$ cat src/rtl/riscv_mmio_ctrl.sv
// Memory-mapped I/O bridge between the core data port and inbound/outbound word streams.
// Optional stall-abort watchdog is compiled in with MMIO_TIMEOUT_EN.
module riscv_mmio_ctrl #(
    parameter logic [31:0] ADDR_IN   = 32'h0000_0100,
    parameter logic [31:0] ADDR_OUT  = 32'h0000_0104,
    parameter logic [31:0] ADDR_STAT = 32'h0000_0108,
    parameter int          DEPTH     = 4,
    parameter logic [15:0] TIMEOUT   = 16'd1000
) (
    input  logic        clk,
    input  logic        rst,
    input  logic [31:0] mem_addr,
    input  logic [31:0] mem_wdata,
    input  logic        mem_we,
    input  logic        mem_re,
    output logic [31:0] mem_rdata,
    output logic        stall,
    input  logic [31:0] in_data,
    input  logic        in_valid,
    output logic        in_ready,
    output logic [31:0] out_data,
    output logic        out_valid,
    input  logic        out_ready
);

    localparam int AW = $clog2(DEPTH);
    localparam int CW = AW + 1;
    localparam logic [CW-1:0] FULL_CNT = CW'(DEPTH);

    // Handshakes: a word moves on a rising edge where valid && ready are both high;
    // valid never waits on ready, and ready comes only from registered FIFO state.

    logic ld_in, st_out, ld_stat;
    logic want_stall, abort, stall_int, err;

    logic [31:0]   in_mem [DEPTH];
    logic [AW-1:0] in_wp, in_rp;
    logic [CW-1:0] in_cnt;
    logic          in_empty, in_full, in_push, in_pop;

    logic [31:0]   out_mem [DEPTH];
    logic [AW-1:0] out_wp, out_rp;
    logic [CW-1:0] out_cnt;
    logic          out_empty, out_full, out_push, out_pop;

    logic [31:0] status;

    // A simultaneous load and store strobe is decoded as a store only.
    assign ld_in   = mem_re && !mem_we && (mem_addr == ADDR_IN);
    assign ld_stat = mem_re && !mem_we && (mem_addr == ADDR_STAT);
    assign st_out  = mem_we && (mem_addr == ADDR_OUT);

    assign in_empty  = (in_cnt == '0);
    assign in_full   = (in_cnt == FULL_CNT);
    assign out_empty = (out_cnt == '0);
    assign out_full  = (out_cnt == FULL_CNT);

    assign want_stall = (ld_in && in_empty) || (st_out && out_full);
    assign stall_int  = want_stall && !abort;
    assign stall      = rst && stall_int;

    assign in_ready = rst && !in_full;
    assign in_push  = in_valid && in_ready;
    assign in_pop   = ld_in && !in_empty;

    assign out_valid = !out_empty;
    assign out_data  = out_empty ? 32'h0 : out_mem[out_rp];
    assign out_pop   = out_valid && out_ready;
    assign out_push  = st_out && !out_full;

    always_ff @(posedge clk or negedge rst) begin
        if (!rst) begin
            in_wp  <= '0;
            in_rp  <= '0;
            in_cnt <= '0;
        end else begin
            if (in_push) in_wp <= in_wp + AW'(1);
            if (in_pop)  in_rp <= in_rp + AW'(1);
            case ({in_push, in_pop})
                2'b10:   in_cnt <= in_cnt + CW'(1);
                2'b01:   in_cnt <= in_cnt - CW'(1);
                default: in_cnt <= in_cnt;
            endcase
        end
    end

    always_ff @(posedge clk) begin
        if (in_push) in_mem[in_wp] <= in_data;
    end

    always_ff @(posedge clk or negedge rst) begin
        if (!rst) begin
            out_wp  <= '0;
            out_rp  <= '0;
            out_cnt <= '0;
        end else begin
            if (out_push) out_wp <= out_wp + AW'(1);
            if (out_pop)  out_rp <= out_rp + AW'(1);
            case ({out_push, out_pop})
                2'b10:   out_cnt <= out_cnt + CW'(1);
                2'b01:   out_cnt <= out_cnt - CW'(1);
                default: out_cnt <= out_cnt;
            endcase
        end
    end

    always_ff @(posedge clk) begin
        if (out_push) out_mem[out_wp] <= mem_wdata;
    end

`ifdef MMIO_TIMEOUT_EN
    logic [15:0] tcnt;

    // Abort only ever fires while the blocking FIFO condition holds, so the
    // pop/push enables above already suppress the aborted access.
    assign abort = want_stall && (tcnt == TIMEOUT);

    always_ff @(posedge clk or negedge rst) begin
        if (!rst) begin
            tcnt <= '0;
            err  <= 1'b0;
        end else begin
            tcnt <= stall_int ? tcnt + 16'd1 : 16'd0;
            if (abort)        err <= 1'b1;
            else if (ld_stat) err <= 1'b0;
        end
    end
`else
    logic unused_timeout;

    assign abort          = 1'b0;
    assign err            = 1'b0;
    assign unused_timeout = ^TIMEOUT;
`endif

    assign status = {8'h00, 8'(out_cnt), 8'(in_cnt), 3'b000,
                     err, out_full, out_empty, in_full, in_empty};

    always_comb begin
        mem_rdata = 32'h0;
        if (rst) begin
            if (in_pop)       mem_rdata = in_mem[in_rp];
            else if (ld_stat) mem_rdata = status;
        end
    end

endmodule

$ cat config.mk
export PLATFORM = asap7
export DESIGN_NAME = riscv_mmio_ctrl
export DESIGN_NICKNAME = d
export VERILOG_FILES = /design/src/rtl/riscv_mmio_ctrl.sv
export SDC_FILE = /design/constraint.sdc
export NUM_CORES = 1
export LEC_CHECK = 0
export BUFFER_PORTS_ARGS = -buffer_cell BUFx2_ASAP7_75t_R
export CELL_PAD_IN_SITES_DETAIL_PLACEMENT = 1
export CELL_PAD_IN_SITES_GLOBAL_PLACEMENT = 2
export CORE_MARGIN = 1
export CORE_UTILIZATION = 42
export CORNER = WC
export DETAILED_ROUTE_END_ITERATION = 10
export PLACE_DENSITY = 0.92
export SLEW_MARGIN = 10
export SYNTH_ARGS = -nofsm -noshare
export SYNTH_HDL_FRONTEND = slang
export SYNTH_SLANG_ARGS = --single-unit
$ cat constraint.sdc
# times in ps, capacitances in fF
create_clock -name clk -period 1205 [get_ports clk]
set_input_delay 0 -clock clk [delete_from_list [all_inputs] [get_ports clk]]
set_output_delay 0 -clock clk [all_outputs]
set_load 3 [all_outputs]
---- After elaboration in Yosys (flattened, before gate mapping) ----
Memories as Yosys holds them, arrays and structs flattened.
Cells that the tools add are included.
storage, ports and cells
  flip-flop bits (word level) ............. 14
  bits in writable memories ............... 256
  bits of input ports ..................... 102
  output and inout bits ................... 67
  memories ................................ 2
memories
  memory   depth  width  read ports  clocked after Yosys merged registers in  write ports  line  source
  in_mem   4      32     1           0                                        1            36    logic [31:0] in_mem [DEPTH];
  out_mem  4      32     1           0                                        1            41    logic [31:0] out_mem [DEPTH];
cells by class
  add/sub/neg operators ................... 8
  equality and inequality tests ........... 9
  multiplexer cells ....................... 10
  reduce and logical (&&, ||, !) cells .... 22
operators by type and width
  cell                                                                    number
  32-bit by 9-bit equality test with 1-bit output, second input constant  3
  32-bit 2-to-1 mux                                                       3
  19-bit 2-to-1 mux                                                       1
  1-bit logical AND                                                       12
  3-bit one-hot mux with 2 select lines                                   2
  2-bit by 1-bit adder with 2-bit output, second input constant           4
  3-bit by 1-bit adder with 3-bit output, second input constant           2
  3-bit equality test, second input constant                              2
  3-bit logical NOT                                                       2
  3-bit by 1-bit subtractor with 3-bit output, second input constant      2
  1-bit logical NOT                                                       5
  2-bit by 1-bit equality test with 1-bit output, second input constant   2
  2-bit equality test, second input constant                              2
  1-bit 2-to-1 mux                                                        4
  2-bit nonzero test                                                      2
  1-bit logical OR                                                        1

---- Longest topological paths before layout ----
Gate-level depths: netlist (run 1).
  depth after elaboration ................. 6
  depth in mapped cells ................... 10
  gate-level depth less buffers ........... 6

---- Worst setup path before layout (run 1) ----
Ideal clock, no wire load.
  kind .................................... reg-to-reg
  start point ............................. register out_cnt[0]
  end point ............................... memory out_mem[2][10]
  library setup time ...................... 28.2 ps
  arrival time ............................ 481.0 ps
  data required time ...................... 1176.8 ps
  path slack .............................. 695.8 ps
  cell stages (with the launch flop) ...... 11
  path buffers ............................ 4
  cell sequence ........................... DFFASRHQNx1 -> BUFx2 -> AND2x2 -> AO21x1 -> OR5x1 -> BUFx3 -> OR3x1 -> BUFx6f -> BUFx12f -> NAND2x1 -> OA21x2
between the ends
  cells in the longest elaborated chain, start to end .. 5
RTL lines
  what                                    line  source
  start: declaration                      43    logic [CW-1:0] out_cnt;
  start signal: assignment                100   2'b10: out_cnt <= out_cnt + CW'(1);
  start signal: assignment                101   2'b01: out_cnt <= out_cnt - CW'(1);
  start signal: assignment                102   default: out_cnt <= out_cnt;
  3-bit equality test                     56    assign out_full = (out_cnt == FULL_CNT);
  1-bit logical NOT                       69    assign out_push = st_out && !out_full;
  1-bit logical AND                       69
  1-bit 2-to-1 mux                        108   if (out_push) out_mem[out_wp] <= mem_wdata;
  1-bit 2-to-1 mux (not written as such)  108
  end: declaration                        41
Every way passes these cells.

---- Final worst setup path (run 1) ----
  start point ............................. register out_cnt[0]
  end point ............................... memory out_mem[1][1]
Same word-level chain as after synthesis.

==> metrics.md, run 1 <==
| Metric | Value |
|---|---|
| All-layer global routing usage | 0.0991 |
| Die height | about 23 um |
| Drt drc | 0 |
| Layout cell share with drive strength beyond 1 | 0.490 |
| Slew Limit Fails | 0 |
| TritonCTS clock tree | built |
| Antenna diodes | 0 |
| Area of the multi-input gates | approximately 89 um^2 |
| Post-Syn Instances | between 1,000 and 1,500 |
| Worst slew pin tran | between 300 and 400 ps |
| Most area-consuming cells after synthesis | DFFHQNx1 40%, NAND2x1 12%, OA21x2 10%, OA211x2 7.5%, AO21x1 6.7% |
| Clock Root Buffer | BUFx4 |
| Total CTS buffers | 35 |
| TNS Setup | 0 ps |
| Final net count | about 2,000 |
| PwrDens | approximately 3700 nW/um^2 |
| DR WL/cell | approximately 2.1 um |
| DP HPWL | roughly 2400 um |
| Max-cap violations | 0 |
| Setup Skew | between 10 and 15 ps |
| Port Buffer Count | about 170 |
| Total grt overflow | 0 |
| Register area share after synthesis | 0.431 |
| Leading area contributor after synthesis | DFFHQNx1 |
| Final setup viols | 0 |
| F_max | approximately 1400 MHz |
| Cell Area, Synth | roughly 190 um^2 |
| Final Hold Violating Endpoints | 0 |
| Busiest grt layer | M3 |
| Synth Register Bits | 270 |
| Final WL | 4510 um |
| Critical Path RT | between 1000 and 1500 ps |
| Tot Pwr | roughly 0.00085 W |
| DIE AREA | roughly 530 um^2 |
| Crit Path Category | reg -> reg |
| FP Rows | 77 |
| Status | finished clean |
| Clk slew on worst S/H paths | about 21 ps |
| Period minus WS final | ~730 ps |
| Rel. slew slack | 0.0197 |
| Antenna-violating nets left | 0 |
| Unrepaired setup endpoints after global routing | false |
| Most frequent cells in the layout | 573 x BUFx2, 256 x DFFHQNx1, 250 x NAND2x1 |
| Yosys warning count | 1 |
| Starting Density | 0.426 |
| CTS H-tree lvls | 2 |
| Horiz. Die Dim | between 20 and 25 um |
| Vias | roughly 14,000 |
| Clock latency on the worst-skew pair | around 140 ps |
| M2 usage | 0.209 |
| CORE AREA | 436 um^2 |
| Most common cell after layout, fill and taps aside | BUFx2 |
| Violation count after the first detailed-route iteration | 234 |
| Leakage power | 2840 nW |
| Global-route wire length before repair | roughly 7000 um |
| Synth top area share | 0.402 |
| RD Place Congestion | around 0.52 |
| WP data arrival | ~850 ps |
| Post-CTS setup buffer count | 0 |
| Kind of start point of the critical path | flop |
| # fillers | about 3,100 |
| Synth unique cells | 24 |
| Reg area | around 80 um^2 |
| CP Max Fanout | 50 |
| Tcrit/Tclk final | 0.606 |
| Endpoint type of the worst setup path | flop |
| Vias/cell | between 6 and 7 |
| Global routing usage on M4 | 0.0263 |
| Max VDD drop | ~1600 uV |
| Largest net degree at the start of global routing | 102 |
| I/O pin count | 169 |
| Clock sink count | 270 |
| GR M3 Demand/Resource | 0.221 |
| Syn-to-layout area delta | 23.9% |
| Worst hold path class | in -> reg |
| Vias in the first global route | approximately 14,000 |
| CTS max path bufs | 3 |
| Synth Area per Inst | between 0.1 and 0.15 um^2 |
| 1st-pass router iterations | 4 |
## cell type report
| type | count | share of cell area |
|---|---|---|
| clock buffer | 59 | 0.0357 |
| clock inverter | 2 | 0.000634 |
| inverter | 138 | 0.0263 |
| multi-input combinational | 923 | 0.387 |
| sequential | 270 | 0.347 |
| tap | 154 | 0.0195 |
| tie | 14 | 0.00266 |
| timing repair buffer | 566 | 0.181 |
## path summary, 6_finish.rpt
| kind | end | start | cells after the start | slack, ps |
|---|---|---|---|---|
| max | out_mem[1][1]$_DFFE_PP_ | out_cnt[0]$_DFFE_PN0P_ | 8 | 475 |
| min | in_mem[3][18]$_DFFE_PP_ | in_data[18] | 6 | 11 |
| max reg2reg | out_mem[1][1]$_DFFE_PP_ | out_cnt[0]$_DFFE_PN0P_ | 8 | 475 |
| min reg2reg | out_mem[1][19]$_DFFE_PP_ | out_mem[1][19]$_DFFE_PP_ | 2 | 98 |
| max in group asynchronous | out_wp[0]$_DFFE_PN0P_ | rst | 8 | 1087 |
| min in group asynchronous | out_cnt[1]$_DFFE_PN0P_ | rst | 7 | 26 |
## repair_timing
| action | 4_1_cts | 5_1_grt |
|---|---|---|
| hold buffers | 351 | 29 |
| endpoints found under the hold margin | 280 | 34 |
| gates resized for setup | 0 | 0 |
## power breakdown
group	internal [W]	switching [W]
clock	0.0000974	0.0000746
sequential	0.000310	0.0000450
combinational	0.000179	0.000146
## per-stage QoR
| stage | cells | area (um^2) | util | hold slack (ps) | setup WS (ps) |
|---|---|---|---|---|---|
| 6_report | 2126 | 230 | 0.528 | 10.6 | 475 |
| 5_1_grt | 2126 | 230 | 0.528 | -0.281 | 445 |
| 4_1_cts | 2097 | 228 | 0.523 | -99.7 | 473 |
| 3_5_place_dp | 1685 | 194 | 0.446 | 24.8 | 504 |
| 3_3_place_gp | 1685 | 194 | 0.446 | 24.2 | 511 |
| 2_1_floorplan | 1454 | 186 | - | -28.2 | 696 |
## critical path: stages (launching register included)
cell	delay, ps
DFFASRHQNx1	129
AND2x2	60
AO21x1	35
OR5x1	116
OR3x1	122
BUFx3	128
NAND2x1	41
OA21x2	39
BUFx2	28
## synthesized netlist by cell type
library cell,count
AND3x1,9
OA21x2,187
OR2x2,12
BUFx12f,12
TIEHIx1,1
AO32x1,4
AO21x1,143
OR3x1,14
AO22x1,6
BUFx2,80
OAI21x1,9
AND2x2,6
OA211x2,120
DFFASRHQNx1,14
OR5x1,5
BUFx6f,4
NAND2x1,250
XNOR2x2,13
NOR3x1,2
BUFx3,13
INVx1,138
OR4x1,8
NOR2x1,135
DFFHQNx1,256
## sequential cells by signal, summed over array words and instances, names as in the netlist
register / cells
in_cnt: 3
in_mem: 128
in_rp: 2
in_wp: 2
out_cnt: 3
out_mem: 128
out_rp: 2
out_wp: 2
## per-layer routing
layer / wire (um) / up-vias / part of all wire
M7: 0 / - / 0
M1: - / 5756 / -
M4: 322 / 144 / 0.071
M6: 0 / 0 / 0
M5: 145 / 0 / 0.032
M3: 2370 / 582 / 0.53
M2: 1670 / 7893 / 0.37
## cells by family after synthesis
| group | after synthesis | share of synthesized area |
|---|---|---|
| flip-flops | 270 | 0.431 |
| XOR/XNOR | 13 | 0.0112 |
| other | 1 | 0.000236 |
| AND/OR/NAND/NOR | 441 | 0.210 |
| AO/OA/AOI/OAI | 469 | 0.258 |
| buffers and inverters | 247 | 0.0901 |
Power figures use the tool's default switching activity.
==> run 2, diff against run 1 <==
--- a/config.mk
+++ b/config.mk
@@ -5,14 +5,15 @@
 export SDC_FILE = /design/constraint.sdc
 export NUM_CORES = 1
 export LEC_CHECK = 0
+export ABC_AREA = 1
 export BUFFER_PORTS_ARGS = -buffer_cell BUFx2_ASAP7_75t_R
 export CELL_PAD_IN_SITES_DETAIL_PLACEMENT = 1
 export CELL_PAD_IN_SITES_GLOBAL_PLACEMENT = 2
 export CORE_MARGIN = 1
-export CORE_UTILIZATION = 42
+export CORE_UTILIZATION = 35
 export CORNER = WC
 export DETAILED_ROUTE_END_ITERATION = 10
-export PLACE_DENSITY = 0.92
+export PLACE_DENSITY = 0.82
 export SLEW_MARGIN = 10
 export SYNTH_ARGS = -nofsm -noshare
 export SYNTH_HDL_FRONTEND = slang
==> constraint.sdc (replaced) <==
# times in ps, capacitances in fF
create_clock -name clk -period 660 [get_ports clk]
set_input_delay 0 -clock clk [delete_from_list [all_inputs] [get_ports clk]]
set_output_delay 0 -clock clk [all_outputs]
set_load 3 [all_outputs]
==> run 2 against run 1 <==
Die area up 15%. Flip-flop and latch count did not move. Clock power up 82%. Cell area fell by 3.3%. Highest routed layer unchanged. Area after synthesis is 3.1% lower. Count of clock-buffer cells in the layout decreased by 31. Core utilization decreased by 8.9 points. Global-route usage decreased by 1.4 points. First-iteration DRC count is 15% higher. Non-clock buffer count is 36 lower.
==> metrics.md, run 2 <==
| Metric | Value |
|---|---|
| Status | finished clean |
| Violation count after the first detailed-route iteration | between 200 and 300 |
| Syn-to-layout area delta | 23.7% |
| Total grt overflow | 0 |
| Total CTS buffers | 18 |
| Part of the power in combinational logic | 0.384 |
| Share of total power in the clock network | 0.202 |
| P_sw | slightly below 0.0005 W |
| FP Rows | a little over 80 |
| Critical Path RT | 660 ps |
| Leading area contributor after synthesis | DFFHQNx1 |
| DR WL/cell | 2.16 um |
| Synth top area share | 0.415 |
| CTS max path bufs | 3 |
| Crit path max-delay family | buffers and inverters |
| Synth top cells by count | 489 x AO21x1, 284 x NOR2x1, 256 x DFFHQNx1 |
| Net Sw Frac | 0.321 |
| Rel. slew slack | 0.181 |
| # fillers | ~3,300 |
| CORE AREA | between 500 and 600 um^2 |
| Crit Path Category | reg -> out |
| WL M2 | roughly 1800 um |
| Kind of start point of the critical path | flop |
| Tot Pwr | 0.00155 W |
| Final setup viols | 0 |
| Largest regs | in_mem: 128 flops, out_mem: 128 flops |
| All-layer global routing usage | 0.0847 |
| Antenna-violating nets left | 0 |
| Unrepaired setup endpoints after global routing | false |
| WP data arrival | about 590 ps |
| CP bufs+invs | 2 |
| Tcrit/Tclk final | 0.890 |
| Worst hold path class | in -> reg |
| DR WL M4 | 241 um |
| 1st-pass router iterations | 4 |
| Clock latency on the worst-skew pair | 124 ps |
| Die height | 24.7 um |
| CP Max Fanout | 25 |
| TritonCTS clock tree | built |
| Most common cell after layout, fill and taps aside | BUFx2 |
| Global-route wire length before repair | 6880 um |
| Max VDD drop | ~2500 uV |
| Antenna diodes | 0 |
| Dpl ws | ~120 ps |
| Drt drc | 0 |
| Vias/cell | between 6 and 7 |
| Worst slew pin tran | roughly 260 ps |
| Clk slew on worst S/H paths | around 23 ps |
| Synth unique cells | 29 |
| Worst path max stage delay | approximately 120 ps |
| Yosys warning count | 1 |
| Cell-internal power | between 0.001 and 0.0015 W |
| Slowest CP cell | DFFASRHQNx1 |
| Clock sink count | 270 |
| I/O pin count | around 170 |
| Post-Syn Instances | 1,366 |
| Ys async rst share | 0.0519 |
| Most frequent cells in the layout | 512 x BUFx2, 489 x AO21x1, 284 x NOR2x1 |
| Slew Limit Fails | 0 |
| Final WL | approximately 4300 um |
| RD Place Congestion | around 0.54 |
| DIE AREA | 609 um^2 |
| Leakage power | between 2000 and 3000 nW |
| Vias | 13,588 |
| Port Buffer Count | approximately 170 |
| Dpl cell area | roughly 190 um^2 |
| Vias in the first global route | around 14,000 |
| Post-CTS sizing | 0 |
| Sequential share of power | 0.413 |
| CTS H-tree lvls | 1 |
| Endpoint type of the worst setup path | output pin |
| Most area-consuming cells after synthesis | DFFHQNx1 41%, AO21x1 24%, NOR2x1 14%, AOI21x1 4.0%, DFFASRHQNx1 2.9% |
| PwrDens | between 6000 and 7000 nW/um^2 |
| Clock Root Buffer | BUFx8 |
| Design area | 223 um^2 |
| Post-CTS setup buffer count | 0 |
| F_max | 1700 MHz |
| Final Hold Violating Endpoints | 0 |
| Crit-path cells | AND3x1 > NOR3x1 > NAND2x1 > BUFx3 > AOI21x1 > BUFx2 |
| Final setup margin | ~73 ps |
| Top-count cell post-synth | AO21x1 |
| Primary FF master, synth | DFFHQNx1 |
| Synth Area per Inst | between 0.1 and 0.15 um^2 |
| DP HPWL | between 2000 and 3000 um |
| Register area share after synthesis | 0.444 |
| Setup Skew | about 12 ps |
| Max-cap violations | 0 |
| Horiz. Die Dim | about 25 um |
| Routed wl M3 | ~2200 um |
| Hold Slack | 5.01 ps |
| Largest net degree at the start of global routing | between 60 and 70 |
| Synth Register Bits | 270 |
| Starting Density | 0.355 |
| Final net count | just under 2,000 |
| Period minus WS final | between 500 and 600 ps |
| TNS Setup | 0 ps |
| Layout cell share with drive strength beyond 1 | 0.340 |
| Cell Area, Synth | ~180 um^2 |
## run 2: worst reg2reg max path, stage delays in order (launching register included)
cell         delay [ps]
DFFASRHQNx1         115
NAND2x1              70
NOR2x1               36
INVx1                44
NAND2x2              47
NOR2x2               72
BUFx3                85
NOR2x1               34
AO21x1               37
BUFx2                30
## run 2: worst paths after layout
check | cells past startpoint | endpoint | from | slack (ps)
worst min-delay path | 5 | out_mem[3][29]$_DFFE_PP_ | mem_wdata[29] | 5
worst max register to register | 9 | out_mem[3][13]$_DFFE_PP_ | out_cnt[0]$_DFFE_PN0P_ | 78
min in group asynchronous | 5 | in_cnt[2]$_DFFE_PN0P_ | rst | 12
worst min register to register | 2 | in_mem[3][28]$_DFFE_PP_ | in_mem[3][28]$_DFFE_PP_ | 105
worst max-delay path | 6 | mem_rdata[24] | in_cnt[0]$_DFFE_PN0P_ | 73
max in group asynchronous | 5 | out_wp[1]$_DFFE_PN0P_ | rst | 602
## run 2: final cells by class
cell class / count / area [um^2] / share of cell area
multi-input combinational: 957 / 88.4 / 0.397
inverter: 33 / 1.55 / 0.00694
timing repair buffer: 530 / 39.7 / 0.178
sequential: 270 / 80.0 / 0.359
tie: 14 / 0.612 / 0.00275
tap: 166 / 4.84 / 0.0217
clock inverter: 3 / 0.554 / 0.00249
clock buffer: 28 / 7.03 / 0.0316
## run 2: metrics by stage
stage,instances,utilization
CTS,2000,0.439
floorplan,1379,-
global route,2001,0.439
detailed placement,1637,0.376
global placement,1637,0.376
finish,2001,0.439
## run 2: cell families (layout without fill, tap and decap cells)
family | count (synthesis) | in the layout | share of synthesized area
compound gates | 590 | 590 | 0.301
xor+xnor | 10 | 10 | 0.00891
buf+inv | 138 | 594 | 0.0642
flops | 270 | 270 | 0.444
other cells | 1 | 14 | 0.000243
simple gates | 357 | 357 | 0.181
## run 2: power groups by stage
stage	combinational (W)	sequential (W)	clock [W]
finish	0.000594	0.000639	0.000313
global route	0.000628	0.000646	0.000329
CTS	0.000595	0.000639	0.000318
detailed placement	0.000546	0.000650	0
global placement	0.000541	0.000650	0
floorplan	0.000452	0.000643	0
## run 2: metal layers
metal  vias to the layer above  track usage  share of wire
M7                           -            0              0
M5                           0       0.0166          0.032
M4                         133       0.0164          0.056
M2                        7479        0.192           0.40
M3                         482        0.184           0.51
M6                           0            0              0
M1                        5494            -              -
## run 2: timing repair
action	CTS	global route
setup endpoints to repair	0	0
hold buffers	332	1
hold endpoints to repair	280	2
==> run 3, diff against run 2 <==
--- a/config.mk
+++ b/config.mk
@@ -5,7 +5,7 @@
 export SDC_FILE = /design/constraint.sdc
 export NUM_CORES = 1
 export LEC_CHECK = 0
-export ABC_AREA = 1
+export ABC_AREA = 0
 export BUFFER_PORTS_ARGS = -buffer_cell BUFx2_ASAP7_75t_R
 export CELL_PAD_IN_SITES_DETAIL_PLACEMENT = 1
 export CELL_PAD_IN_SITES_GLOBAL_PLACEMENT = 2
==> run 3 against run 2 <==
Worst setup slack got worse by 38 ps. Maximum frequency decreased by 6.1%. Highest routed layer unchanged. Non-clock buffer count increased by 3. Largest power group unchanged.
==> metrics.md, run 3 (synthesis results as in run 1) <==
| Metric | Value |
|---|---|
| Share of total power in the clock network | 0.209 |
| Part of the power in combinational logic | 0.376 |
| Placed cells | ~1,700 |
| PwrDens | roughly 6800 nW/um^2 |
| Clock latency on the worst-skew pair | 123 ps |
| Crit path max-delay family | buffers and inverters |
| Leakage power | between 2000 and 3000 nW |
| Sequential share of power | 0.415 |
| DIE AREA | between 600 and 700 um^2 |
| Dpl cell area | approximately 200 um^2 |
| Endpoint type of the worst setup path | output pin |
| Port Buffer Count | 168 |
| DP HPWL | approximately 2600 um |
| Slew Limit Fails | 0 |
| Post-CTS setup buffer count | 0 |
| CTS max path bufs | 3 |
| Vias in the first global route | between 10,000 and 15,000 |
| Reg area | around 80 um^2 |
| Status | finished clean |
| Max VDD drop | about 2300 uV |
| Rel. slew slack | 0.283 |
| Slowest CP cell | DFFASRHQNx1 |
| Clock sink count | 270 |
| P_sw | around 0.00047 W |
| Critical Path RT | 660 ps |
| TNS Setup | 0 ps |
| Tcrit/Tclk final | 0.948 |
| Worst hold path class | in -> reg |
| Cell-internal power | roughly 0.0011 W |
| Setup Skew | 10.5 ps |
| TritonCTS clock tree | built |
| Worst path max stage delay | between 100 and 150 ps |
| Final net count | 2,000 |
| Worst slew pin tran | between 200 and 250 ps |
| Crit Path Category | reg -> out |
| Crit-path cells | BUFx5 > OR2x2 > OAI21x1 > AO21x1 > AO22x1 > BUFx2 |
| Vias/cell | between 6 and 7 |
| Final Hold Violating Endpoints | 0 |
| Syn-to-layout area delta | 22.7% |
| CP bufs+invs | 2 |
| I/O pin count | approximately 170 |
| # fillers | between 3,000 and 4,000 |
| All-layer global routing usage | 0.0821 |
| Net Sw Frac | 0.304 |
| Total CTS buffers | 18 |
| 1st-pass router iterations | 3 |
| Clock Root Buffer | BUFx8 |
| Drt drc | 0 |
| Total grt overflow | 0 |
| Final cell count without fillers | between 2,000 and 2,500 |
| Clk slew on worst S/H paths | ~22 ps |
| Hold Slack | ~6.3 ps |
| Starting Density | 0.352 |
| Period minus WS final | approximately 630 ps |
| Kind of start point of the critical path | flop |
| Most common cell after layout, fill and taps aside | BUFx2 |
| F_max | about 1600 MHz |
| Die height | ~25 um |
| Unrepaired setup endpoints after global routing | false |
| Antenna-violating nets left | 0 |
| FF-to-FF setup slack | approximately 56 ps |
| CTS H-tree lvls | 1 |
| Design area | 228 um^2 |
| RD Place Congestion | approximately 0.54 |
| Largest regs | in_mem: 128 flops, out_mem: 128 flops |
| WP data arrival | roughly 630 ps |
| Horiz. Die Dim | between 20 and 30 um |
| Max-cap violations | 0 |
| Antenna diodes | 0 |
| DR WL/cell | 2.04 um |
| Violation count after the first detailed-route iteration | slightly below 200 |
| CORE AREA | 528 um^2 |
| CP Max Fanout | 64 |
| Largest net degree at the start of global routing | between 60 and 70 |
| Vias | ~14,000 |
| Final WL | approximately 4200 um |
| FP Rows | 85 |
| Post-CTS sizing | 0 |
| Global-route wire length before repair | roughly 6800 um |
| Final setup viols | 0 |
| Most frequent cells in the layout | 521 x BUFx2, 256 x DFFHQNx1, 250 x NAND2x1 |
| Area of the multi-input gates | 89.0 um^2 |
| Layout cell share with drive strength beyond 1 | 0.473 |
## run 3: cell count changes in the layout (fill, tap and decap cells not counted), sizes merged, moves of 6 or more
cell   delta
INV     +104
XNOR2    +13
AO22      +6
OAI21     +6
NOR2    -156
XOR2     -10
AO21    -372
OR3      +14
AOI21    -61
OA21    +186
OR2      +11
NAND2   +211
OR4       +8
OA211   +120
## run 3: layout make-up
type | instances | share of cell area
Sequential cell | 270 | 0.351
Tie cell | 14 | 0.00269
Multi-Input combinational cell | 923 | 0.390
Clock inverter | 1 | 0.000512
Clock buffer | 30 | 0.0333
Tap cell | 170 | 0.0218
Timing Repair Buffer | 533 | 0.174
Inverter | 138 | 0.0265
## run 3: power groups by stage
stage	Clock, W	Sequential, W	Combinational (W)
2_1_floorplan	0	0.000650	0.000446
3_3_place_gp	0	0.000658	0.000534
3_5_place_dp	0	0.000659	0.000539
4_1_cts	0.000329	0.000648	0.000587
5_1_grt	0.000342	0.000654	0.000618
6_report	0.000325	0.000647	0.000585
## run 3: path summary, 6_finish.rpt
kind,end,depth (start not counted),startpoint
min in group asynchronous,in_cnt[2]$_DFFE_PN0P_,6,rst
setup / recovery,mem_rdata[9],6,in_rp[0]$_DFFE_PN0P_
setup reg to reg,out_mem[0][19]$_DFFE_PP_,8,out_cnt[1]$_DFFE_PN0P_
hold / removal,out_rp[1]$_DFFE_PN0P_,5,out_ready
hold reg to reg,out_mem[1][4]$_DFFE_PP_,2,out_mem[1][4]$_DFFE_PP_
max in group asynchronous,out_rp[1]$_DFFE_PN0P_,6,rst
## run 3: through the flow
step	power, W	util	setup slack, ps
finish	0.00156	0.432	34.1
global route	0.00161	0.432	13.5
CTS	0.00156	0.432	54.5
detailed placement	0.00120	0.371	85.1
global placement	0.00119	0.371	97.6
floorplan	0.00110	-	151
## run 3: routing by layer
| metal | up-vias | track usage | wire length [um] |
|---|---|---|---|
| M6 | 0 | 0 | 0 |
| M4 | 101 | 0.0174 | 277 |
| M5 | 0 | 0.0165 | 128 |
| M2 | 7581 | 0.186 | 1750 |
| M1 | 5643 | - | - |
| M7 | - | 0 | 0 |
| M3 | 493 | 0.177 | 2090 |
## run 3: timing repair
action	4_1_cts	5_1_grt
hold buffers	331	1
setup endpoints to repair	0	0
hold endpoints to repair	276	2
## run 3: worst reg2reg max path, stage by stage, from the launching register on
cell,delay [ps]
DFFASRHQNx1,115
AND2x2,54
AO21x1,34
OR5x1,117
OR3x1,64
BUFx3,80
NAND2x1,52
OA21x2,37
BUFx2,27
